File: src/rtl/serial_adder_pkg.sv
`default_nettype none
// ============================================================================
//  Module   : serial_adder_pkg
//  Purpose  : Shared constants for the bit-serial adder/subtractor: default
//             operand width and the FSM state encoding.
//  Revision : 1.0  initial release
// ============================================================================
package serial_adder_pkg;

    localparam int DEFAULT_WIDTH = 8;

    localparam logic [1:0] IDLE = 2'd0;
    localparam logic [1:0] RUN  = 2'd1;
    localparam logic [1:0] DONE = 2'd2;

endpackage : serial_adder_pkg
`default_nettype wire

File: src/rtl/serial_adder_full_adder.sv
`default_nettype none
// ============================================================================
//  Module   : full_adder
//  Purpose  : One-bit combinational full adder built from two half-adder
//             stages whose carries are merged by an OR.
//  Revision : 1.0  initial release
// ============================================================================
module full_adder (
    input  logic A,
    input  logic B,
    input  logic CarryIn,
    output logic Sum,
    output logic CarryOut
);

    logic w_ha0_sum;
    logic w_ha0_carry;
    logic w_ha1_carry;

    // First half adder: operand bits
    assign w_ha0_sum   = A ^ B;
    assign w_ha0_carry = A & B;

    // Second half adder: partial sum with incoming carry
    assign Sum         = w_ha0_sum ^ CarryIn;
    assign w_ha1_carry = w_ha0_sum & CarryIn;

    // Either half adder may generate the carry, never both
    assign CarryOut    = w_ha0_carry | w_ha1_carry;

endmodule : full_adder
`default_nettype wire

File: src/rtl/serial_adder.sv
`default_nettype none
// ============================================================================
//  Module   : serial_adder
//  Purpose  : Bit-serial WIDTH-bit adder/subtractor. One bit is resolved per
//             clock, LSB first; subtraction is A + ~B + 1.
//  Revision : 1.0  initial release
// ============================================================================
module serial_adder
    import serial_adder_pkg::*;
#(
    parameter int WIDTH = DEFAULT_WIDTH
) (
    input  logic             Clk,
    input  logic             Reset_n,
    input  logic             Start,
    input  logic [WIDTH-1:0] A,
    input  logic [WIDTH-1:0] B,
    input  logic             Sub,
    input  logic             CarryIn,
    output logic             Busy,
    output logic             Done,
    output logic [WIDTH-1:0] Sum,
    output logic             CarryOut,
    output logic             Overflow
);

    localparam int             CNT_W    = $clog2(WIDTH);
    localparam logic [CNT_W-1:0] CNT_LAST = CNT_W'(WIDTH - 1);

    logic [1:0]       state_q, state_d;
    logic [WIDTH-1:0] a_q, a_d;
    logic [WIDTH-1:0] b_q, b_d;
    logic [WIDTH-1:0] sum_q, sum_d;
    logic [CNT_W-1:0] cnt_q, cnt_d;
    logic             carry_q, carry_d;
    logic             cout_q, cout_d;
    logic             ovf_q, ovf_d;

    logic             w_accept;
    logic             w_last;
    logic             w_fa_sum;
    logic             w_fa_cout;

    // New work is taken whenever the engine is not mid-operation
    assign w_accept = Start && (state_q != RUN);
    assign w_last   = (cnt_q == CNT_LAST);

    full_adder u_full_adder (
        .A        (a_q[0]),
        .B        (b_q[0]),
        .CarryIn  (carry_q),
        .Sum      (w_fa_sum),
        .CarryOut (w_fa_cout)
    );

    // FSM state register
    always_ff @(posedge Clk or negedge Reset_n) begin
        if (!Reset_n) begin
            state_q <= IDLE;
        end else begin
            state_q <= state_d;
        end
    end

    // FSM next-state logic; DONE can chain straight into RUN
    always_comb begin
        state_d = state_q;
        case (state_q)
            IDLE:    state_d = Start ? RUN : IDLE;
            RUN:     state_d = w_last ? DONE : RUN;
            DONE:    state_d = Start ? RUN : IDLE;
            default: state_d = IDLE;
        endcase
    end

    // FSM outputs are pure decodes of the current state
    always_comb begin
        Busy = (state_q == RUN);
        Done = (state_q == DONE);
    end

    // Datapath next-state: load on accept, otherwise one bit step per RUN cycle
    always_comb begin
        a_d     = a_q;
        b_d     = b_q;
        sum_d   = sum_q;
        cnt_d   = cnt_q;
        carry_d = carry_q;
        cout_d  = cout_q;
        ovf_d   = ovf_q;
        if (w_accept) begin
            a_d     = A;
            b_d     = Sub ? ~B : B;
            carry_d = Sub | CarryIn;
            cnt_d   = '0;
        end else if (state_q == RUN) begin
            sum_d   = {w_fa_sum, sum_q[WIDTH-1:1]};
            carry_d = w_fa_cout;
            a_d     = a_q >> 1;
            b_d     = b_q >> 1;
            cnt_d   = cnt_q + 1'b1;
            if (w_last) begin
                // On the final step carry_q is the carry into the MSB
                cout_d = w_fa_cout;
                ovf_d  = w_fa_cout ^ carry_q;
            end
        end
    end

    // Datapath registers
    always_ff @(posedge Clk or negedge Reset_n) begin
        if (!Reset_n) begin
            a_q     <= '0;
            b_q     <= '0;
            sum_q   <= '0;
            cnt_q   <= '0;
            carry_q <= 1'b0;
            cout_q  <= 1'b0;
            ovf_q   <= 1'b0;
        end else begin
            a_q     <= a_d;
            b_q     <= b_d;
            sum_q   <= sum_d;
            cnt_q   <= cnt_d;
            carry_q <= carry_d;
            cout_q  <= cout_d;
            ovf_q   <= ovf_d;
        end
    end

    assign Sum      = sum_q;
    assign CarryOut = cout_q;
    assign Overflow = ovf_q;

endmodule : serial_adder
`default_nettype wire

File: config.mk
export PLATFORM = asap7
export DESIGN_NAME = serial_adder
export DESIGN_NICKNAME = d
export VERILOG_FILES = /design/src/rtl/serial_adder_pkg.sv /design/src/rtl/serial_adder_full_adder.sv /design/src/rtl/serial_adder.sv
export SDC_FILE = /design/constraint.sdc
export NUM_CORES = 1
export LEC_CHECK = 0
export BUFFER_PORTS_ARGS = -buffer_cell BUFx2_ASAP7_75t_R
export CAP_MARGIN = 10
export CORE_ASPECT_RATIO = 1.4
export CORE_MARGIN = 1.2
export CORE_UTILIZATION = 61
export CORNER = BC
export CTS_CLUSTER_DIAMETER = 25
export DETAILED_ROUTE_END_ITERATION = 12
export PLACE_DENSITY = 0.86
export SYNTH_ARGS = -nofsm -noshare
export SYNTH_HDL_FRONTEND = slang
export SYNTH_HIERARCHICAL = 1
export SYNTH_MINIMUM_KEEP_SIZE = 0
export SYNTH_SLANG_ARGS = --single-unit
File: constraint.sdc
# times in ps, capacitances in fF
create_clock -name Clk -period 480 [get_ports Clk]
set_input_delay 96 -clock Clk [delete_from_list [all_inputs] [get_ports Clk]]
set_output_delay 96 -clock Clk [all_outputs]
set_load 1 [all_outputs]
* After elaboration in Yosys (flattened, before gate mapping)
Index checks and enable logic that the tools add are counted.
** Storage, ports and cells
- Memories kept :: 0
- Register bits :: 32
- RAM bits :: 0
- Bits in latches :: 0
- Logic and storage cells :: 40
- Bits in read-only memories :: 0
** Operators by class
- Add/sub/neg operators :: 1
- Order comparisons :: 0
- Equality and inequality tests :: 4
- Reduce and logical (&&, ||, !) cells :: 6
- Shift operators :: 0
- Bitwise gates (word level) :: 9
- Divide/modulo/power cells :: 0
- Muxes and demuxes :: 12
- $mul :: 0
** Operators by type and width (count)
- $mux 8 :: 5
- $not 8->8 :: 1
- $mux 3 :: 2
- $pmux 2 s2 :: 1
- $add 3x1->3 const B :: 1
- $eq 3x3->1 const B :: 1
- $mux 1 :: 3
- $reduce_and 3->1 :: 1
- $xor 1x1->1 :: 3
- $and 1x1->1 :: 2
- $eq 2x1->1 const B :: 1
- $eq 2x2->1 const B :: 1
- $logic_not 2->1 :: 1
- $mux 2 :: 1
- $ne 2x1->1 const B :: 1
- $or 1x1->1 :: 2
- $reduce_and 2->1 :: 1
- $reduce_bool 2->1 :: 1
- $reduce_or 2->1 :: 1
- $logic_and 1x1->1 :: 1
- $not 1->1 :: 1

* Depth between registers and ports, before layout
Gate-level depths: netlist of run 1.
- Word-level depth :: 5
- Depth in mapped cells :: 6
- Depth with buffers taken out :: 6

* Hierarchy
Netlist of run 1, hierarchy kept.
** By module, submodules not included
- serial_adder :: cells an instance 165, sequential area each 12.131 um2, area an instance 25.777 um2, instances 1
- full_adder :: cells an instance 3, sequential area each 0.000 um2, area an instance 0.350 um2, instances 1

* Least setup slack after synthesis of run 1
No wires, ideal clock.
- Kind :: register to output
- From :: reg state_q[0]
- To :: out Done
- Arrival :: 99.2 ps
- Setup slack :: 284.8 ps
- Stages on the path, launching flop included :: 3
- Cells stage by stage :: DFFASRHQNx1 BUFx2 AND2x2
** Between the ends
- Longest elaborated chain between the ends :: 1
** Ends and longest elaborated chain
- from (decl) :: line serial_adder.sv:30 : logic [1:0] state_q, state_d;
- from (signal assigned) :: line serial_adder.sv:61 : state_q <= state_d;
- $eq 2x2->1 :: line serial_adder.sv:79 : Done = (state_q == DONE);
- to (decl) :: line serial_adder.sv:21 : output logic Done,
Every way passes these cells.

* Final worst setup path of run 1
- From :: reg state_q[0]
- To :: out Busy
** Between the ends
- Longest elaborated chain between the ends :: 1
** Ends and longest elaborated chain
- $eq 2x1->1 :: line serial_adder.sv:78 : Busy = (state_q == RUN);
- to (decl) :: line serial_adder.sv:20 : output logic Busy,
Every way passes these cells.

==> results.md, run 1 <==
* Crit path kind: flip-flop to output port
* Vias in the first global route at 1706
* CTS Buf Count at 5
* N_diodes at 0
* Clk slew on worst S/H paths at 23 ps
* Starting density of the core at 63.37%
* Share of cells above drive strength 1 at 38.33%
* Total GRT Usage at 7.542%
* Clk sinks at 32
* M4 usage at 3.373%
* Post-route setup TNS at 0 ps
* Root cell of the clock tree: BUFx2
* Avg Inst Size Synth at 0.1555 µm²
* Utilization after layout at 75.35%
* First-pass detailed-route iteration total at 2
* H-tree Lvls at 2
* Min setup slack post-route at 95.20 ps
* #FFs+latches synth at 32
* Worst setup SP type: flip-flop
* Power per cell area at 18090 nW/µm²
* Yosys warns at 33
* Vias at 1729
* Cell taking the most area after synthesis: DFFASRHQNx1
* VDD IR max at 0.007290 V
* Nets at 248
* Post-CTS Resized at 0
* Seq/Total Area, Yosys at 46.43%
* Max frequency at 2599 MHz
* Total Routed Length at 450 µm
* FF-to-FF End: state_q[0]
* Core Region at 41.23 µm²
* CTS tree: built
* Vias per std cell at 6.110
* Largest net degree at the start of global routing at 33
* CTS Hold Buffers Added at 0
* Clock Skews at 3.055 ps
* CP peak stage delay at 78 ps
* Pre-CTS WS at 147.4 ps
* Synth cell types at 31
* Post-Syn Instances at 168
* Lkg Pwr at 0.01391 µW
* Final Hold Viols at 0
* Area share of the largest cell type after synthesis at 46.43%
* Drt initial violations at 57
* RSZ-0062 raised after global routing: no
* Layout Cells excl Fill at 283
* Final Slew Violations at 0
* WP data arrival at 289 ps
* Worst-Skew Late Latency at 38 ps
* Area grow syn2layout at 18.92%
* Worst-margin pin slew at 152.6 ps
* GR Overflow Total at 0
* Die height at 10.14 µm
* Fillers at 207
* Worst R2R Path Depth at 4
* Reg2reg setup slack at 221 ps
* GR peak layer: M3
* M3 Use GR at 16.09%
* First-pass GRT wire length at 758 µm
* Worst Setup End Kind: output port
* Min Tclk post-route at 384.8 ps
* DIE WIDTH at 7.931 µm
* Worst-path fanout max at 20
* Hold WC Path Type: flip-flop to flip-flop
* Hold EP: b_q[6]
* Worst r2r src: state_q[0]
* Synth area leaders: DFFASRHQNx1, OA21x2, XNOR2x2, AO22x1, OAI22x1
* Final period util at 80.17%
* Max Cap Viol at 0
* Post-Syn Area at 26.13 µm²
* Crit path cell chain: INVx3 -> NAND2x1 -> INVx2 -> BUFx2
* Required @ worst endpoint at 384 ps
* Hpwl dp at 330 µm
* # IOs at 33
* Antenna Nets Post-Route at 0
* Routed WL per cell at 1.590 µm
* CP max-delay cell: NAND2x1
* M2 Use GR at 14.51%
* Status: finished clean
* Final setup viols at 0
* Slew headroom at 52.31%
* Post-CTS Setup Inserts at 0
* Hold path start: b_q[7]
* GP Congestion at 0.4764
* Total Power at 562.2 µW
* DRC Markers at 0
* IO Port Bufs at 32
* FP Rows at 28
* DP Cell Count at 275
* Cell depth of the worst hold path at 1
* Clock Path Buffers at 2
* Die ar. at 80.44 µm²
==> state kept, by name, indices dropped and copies added (netlist names) <==
register and count:
CarryOut 1, Overflow 1, Sum 8, a_q 8, b_q 8, carry_q 1
cnt_q 3, state_q 2
==> cells in the final DEF, fill, tap and decap left out, types with 2 or more instances in the layout <==
cell type	netlist	routed
INVx1	22	22
OR3x1	8	8
INVx3	3	3
AO21x1	3	3
OA211x2	2	2
NAND2x1	5	5
OR4x1	2	2
INVx2	3	3
XNOR2x2	8	8
BUFx12	0	2
AO221x1	6	6
AO31x2	3	3
DFFASRHQNx1	32	32
OAI22x1	7	7
OA21x2	16	16
AO22x1	8	8
AND3x1	4	4
AND2x2	8	8
NOR2x1	7	7
BUFx2	5	37
TIEHIx1	1	32
==> cells in the mapped netlist <==
master and n:
AND2x2 8, BUFx3 2, AND4x1 1, OA211x2 2
OAI21x1 1, XNOR2x2 8, AO22x1 8, OR3x1 8
BUFx12f 1, INVx3 3, OA21x2 16, BUFx2 5
INVx2 3, OR2x2 1, TIEHIx1 1, BUFx6f 4
INVx1 22, AO31x2 3, NOR3x1 1, XOR2x2 1
NOR2x1 7, DFFASRHQNx1 32, NAND2x1 5, OAI22x1 7
AO21x1 3, OR3x2 1, AO221x1 6, FAx1 1
AND3x1 4, OR4x1 2, OA31x2 1
==> cells by family (layout without fill, tap and decap cells) <==
| kind of cell | count (synthesis) | in the layout | share of synthesized area, % |
|---|---|---|---|
| adder cells (fa/ha/maj) | 1 | 1 | 0.7813 |
| other | 1 | 32 | 0.1674 |
| AO/OA/AOI/OAI | 47 | 47 | 23.38 |
| XOR/XNOR | 9 | 9 | 5.525 |
| AND/OR/NAND/NOR | 38 | 38 | 13.23 |
| flip-flops | 32 | 32 | 46.43 |
| buffers and inverters | 40 | 68 | 10.49 |
==> per-layer routing <==
metal	part of all wire, %	wire [µm]
M7	0	0
M6	0	0
M5	4.0	18
M4	10	46
M3	54	243
M2	31	141
==> critical path, delay by kind of cell (launching register included) <==
| family | cells | cell delay [ps] |
|---|---|---|
| buffers and inverters | 3 | 83 |
| flip-flops | 1 | 78 |
| AND/OR/NAND/NOR | 1 | 78 |
==> metrics by stage <==
| stage | area [µm²] | hold slack [ps] |
|---|---|---|
| 4_1_cts | 31.07 | 37.57 |
| 2_1_floorplan | 27.48 | 36.25 |
| 3_3_place_gp | 30.06 | 37.68 |
| 3_5_place_dp | 30.06 | 37.46 |
| 6_report | 31.07 | 37.89 |
| 5_1_grt | 31.07 | 38.68 |
==> worst max path at each step <==
stage | start | endpoint | slack (ps) | cells past startpoint
floorplan | state_q[0] | Done | 285 | 2
global placement | state_q[0] | Busy | 152 | 4
detailed placement | state_q[0] | Busy | 147 | 4
CTS | state_q[0] | Busy | 103 | 4
global route | state_q[0] | Busy | 87 | 4
finish | state_q[0] | Busy | 95 | 4
==> cell type report <==
| class | count | area, µm² | area share (%) |
|---|---|---|---|
| clock buffer | 8 | 1.006 | 3.238 |
| inverter | 28 | 1.356 | 4.364 |
| multi-input combinational | 95 | 11.21 | 36.09 |
| sequential | 32 | 12.13 | 39.04 |
| tap | 56 | 1.633 | 5.256 |
| tie | 32 | 1.400 | 4.505 |
| timing repair buffer | 32 | 2.333 | 7.508 |
==> power breakdown <==
group	total, µW	internal, µW	switching, µW
Clock	86.8	51.3	35.4
Sequential	213	172	41.1
Combinational	262	141	121
No activity file was read; power rests on OpenSTA's default activity.
==> run 2: changes to the inputs <==
--- a/config.mk
+++ b/config.mk
@@ -5,15 +5,16 @@
 export SDC_FILE = /design/constraint.sdc
 export NUM_CORES = 1
 export LEC_CHECK = 0
+export ABC_AREA = 1
 export BUFFER_PORTS_ARGS = -buffer_cell BUFx2_ASAP7_75t_R
 export CAP_MARGIN = 10
 export CORE_ASPECT_RATIO = 1.4
 export CORE_MARGIN = 1.2
-export CORE_UTILIZATION = 61
+export CORE_UTILIZATION = 52
 export CORNER = BC
 export CTS_CLUSTER_DIAMETER = 25
 export DETAILED_ROUTE_END_ITERATION = 12
-export PLACE_DENSITY = 0.86
+export PLACE_DENSITY = 0.78
 export SYNTH_ARGS = -nofsm -noshare
 export SYNTH_HDL_FRONTEND = slang
 export SYNTH_HIERARCHICAL = 1
==> constraint.sdc (replaced) <==
# times in ps, capacitances in fF
create_clock -name Clk -period 340 [get_ports Clk]
set_input_delay 68 -clock Clk [delete_from_list [all_inputs] [get_ports Clk]]
set_output_delay 68 -clock Clk [all_outputs]
set_load 1 [all_outputs]
==> run 2 against run 1 <==
  * Worst setup slack gained 27 ps
  * Sequential power rose by 20%
  * Final area is 11% higher
  * Hold slack improved by 1.1 ps
  * Critical endpoint unchanged
  * Largest cell class is now multi-input combinational cells
  * Largest power group unchanged
==> results.md, run 2 <==
* M2 WL at 142 µm (+0.71%)
* Crit path kind: flip-flop to output port
* H-tree Lvls at 2 (unchanged)
* Asr flop ratio synth at 100.0% (unchanged)
* First-pass detailed-route iteration total at 2 (unchanged)
* First-pass GRT wire length at 747 µm (-1.5%)
* Largest net degree at the start of global routing at 33 (unchanged)
* Drt initial violations at 26 (-54%)
* Vias per std cell at 5.056 (-17%)
* Slew headroom at 60.98% (+8.7 points)
* # IOs at 33 (unchanged)
* GR Overflow Total at 0 (unchanged)
* IO Port Bufs at 32 (unchanged)
* Area grow syn2layout at 19.67%
* Switching power at 332.2 µW (+68%)
* Final setup viols at 0 (unchanged)
* Nets at 278 (+12%)
* Power per cell area at 21890 nW/µm² (+21%)
* Crit path cell chain: INVx1 -> NOR2x1 -> BUFx2
* CP max-delay cell: DFFASRHQNx1
* Total Routed Length at 419 µm (-6.9%)
* Vias at 1623 (-6.1%)
* Commonest non-fill, non-tap cells in the layout: NAND2x1, BUFx2, INVx1, DFFASRHQNx1, TIEHIx1
* Post-CTS Resized at 0 (unchanged)
* Required @ worst endpoint at 272 ps (-112 ps)
* Clock Skews at 3.099 ps (+0.04373 ps)
* Post-Syn Instances at 191 (+14%)
* Final Hold Viols at 0 (unchanged)
* Antenna Nets Post-Route at 0 (unchanged)
* Final hold slack at 38.96 ps (+1.071 ps)
* FP Rows at 32 (+14%)
* Final Slew Violations at 0 (unchanged)
* Switching Share at 44.07% (+8.9 points)
* RSZ-0062 raised after global routing: no
* WP data arrival at 150 ps (-139 ps)
* M4 wire length at 32 µm (-30%)
* Die height at 11.20 µm (+10%)
* Avg Inst Size Synth at 0.1506 µm² (-3.2%)
* Ys flop type: DFFASRHQNx1
* Max frequency at 4587 MHz
* Core Region at 53.65 µm² (+30%)
* Yosys warns at 33 (unchanged)
* Internal at 421.5 µW (+16%)
* Most common cell after layout, fill and taps aside: NAND2x1
* Max Cap Viol at 0 (unchanged)
* N_diodes at 0 (unchanged)
* Total GRT Usage at 5.954% (-1.6 points)
* VDD IR max at 0.003833 V (-47%)
* Area share of the largest cell type after synthesis at 42.17% (-4.3 points)
* Vias in the first global route at 1691 (-0.88%)
* Status: finished clean
* Die ar. at 97.28 µm² (+21%)
* Clock network fraction of total power at 12.4% (-3.0 points)
* Starting density of the core at 53.61% (-9.8 points)
* Worst setup SP type: flip-flop
* Most common cell in the netlist: NAND2x1
* Total Power at 753.7 µW (+34%)
* CTS Hold Buffers Added at 0 (unchanged)
* Worst-Skew Late Latency at 37 ps (about the same)
* CTS Buf Count at 5 (unchanged)
* Synth area leaders: DFFASRHQNx1, NAND2x1, NAND3x2, INVx1, NAND2x2
* CTS tree: built
* Hold WC Path Type: flip-flop to flip-flop
* Routed M3 length at 228 µm (-6.2%)
* Post-Syn Area at 28.77 µm² (+10%)
* Cell taking the most area after synthesis: DFFASRHQNx1
* DIE WIDTH at 8.686 µm (+9.5%)
* Clk sinks at 32 (unchanged)
* Hpwl dp at 330.6 µm (+0.18%)
* CP peak stage delay at 64 ps (-14 ps)
* DRC Markers at 0 (unchanged)
* Worst-margin pin slew at 124.9 ps (-27.74 ps)
* Root cell of the clock tree: BUFx2
* Clock Path Buffers at 2 (unchanged)
* Worst-path fanout max at 5 (-75%)
* Comb power frac at 53.7% (+7.1 points)
* Share of cells above drive strength 1 at 29.18% (-9.1 points)
* Worst Setup End Kind: output port
* #FFs+latches synth at 32 (unchanged)
* Utilization after layout at 64.16% (-11 points)
* Seq/Total Area, Yosys at 42.17% (-4.3 points)
* Power share of the sequential group at 33.9% (-4.0 points)
* Routed WL per cell at 1.305 µm (-18%)
* Clk slew on worst S/H paths at 23 ps (about the same)
* GP Congestion at 0.5020 (+5.4%)
* Cell depth of the worst hold path at 1 (unchanged)
* Lkg Pwr at 0.01667 µW (+20%)
* Synth cell types at 25 (-19%)
* Min Tclk post-route at 218.0 ps
* Worst R2R Path Depth at 4 (unchanged)
* Synth top cells by count: NAND2x1, INVx1, DFFASRHQNx1
* Final period util at 64.12%
* Post-route setup TNS at 0 ps (unchanged)
* Post-CTS Setup Inserts at 0 (unchanged)
-- run 2: cell count changes in the layout (fill, tap and decap cells not counted), sizes merged, moves of 6 or more --
cell	change
AND2	-7
NAND2	+48
XOR2	+6
XNOR2	-6
NAND3	+17
OA21	-15
AO22	-8
AO221	-6
NOR2	+6
OR3	-9
INV	+10
-- run 2: cell families after synthesis --
kind of cell | share of synthesized area [%]
AO/OA/AOI/OAI | 6.741
XOR/XNOR | 5.018
adder cells (fa/ha/maj) | 0.7096
buffers and inverters | 8.819
flip-flops | 42.17
other | 0.1521
AND/OR/NAND/NOR | 36.39
-- run 2: path summary, 6_finish.rpt --
kind                            slack, ps        from         end
worst max-delay path                  122  state_q[1]        Busy
worst min-delay path                   39      a_q[7]      a_q[7]
worst max register to register        137  state_q[1]      b_q[5]
worst min register to register         39      a_q[7]      a_q[7]
max in group asynchronous             272     Reset_n      a_q[2]
min in group asynchronous              45     Reset_n  state_q[1]
-- run 2: power by group through the flow --
| stage | clock (µW) | sequential (µW) | combinational (µW) |
|---|---|---|---|
| CTS | 95.3 | 256 | 409 |
| global route | 99.2 | 259 | 427 |
| finish | 93.8 | 255 | 405 |
| detailed placement | 0 | 260 | 408 |
| floorplan | 0 | 254 | 363 |
| global placement | 0 | 258 | 403 |
-- run 2: stage by stage --
stage	instance area, µm²	cells	worst slack (ps)
finish	34.42	321	122.0
global route	34.42	321	114.5
CTS	34.42	321	119.8
detailed placement	33.68	313	129.4
global placement	33.68	313	131.2
floorplan	30.12	222	168.0
-- run 2: per-layer routing --
metal,track usage (%),vias up,share of wire (%)
M1,-,654,-
M2,11.56,891,34
M3,12.86,59,54
M4,2.500,19,7.6
M5,2.056,0,3.8
M6,0,0,0
M7,0,-,0
-- run 2: layout make-up --
| type | instances | area (µm²) |
|---|---|---|
| inverter | 37 | 1.720 |
| multi-input combinational | 114 | 14.06 |
| tap | 64 | 1.866 |
| clock inverter | 1 | 0.07290 |
| tie | 32 | 1.400 |
| timing repair buffer | 34 | 2.508 |
| clock buffer | 7 | 0.6707 |
| fill | 274 | 19.23 |
| sequential | 32 | 12.13 |
-- run 2: worst max-delay path, delay by kind of cell (launching register included) --
family	cells	cell delay [ps]
buffers and inverters	2	33
AND/OR/NAND/NOR	1	14
flip-flops	1	64
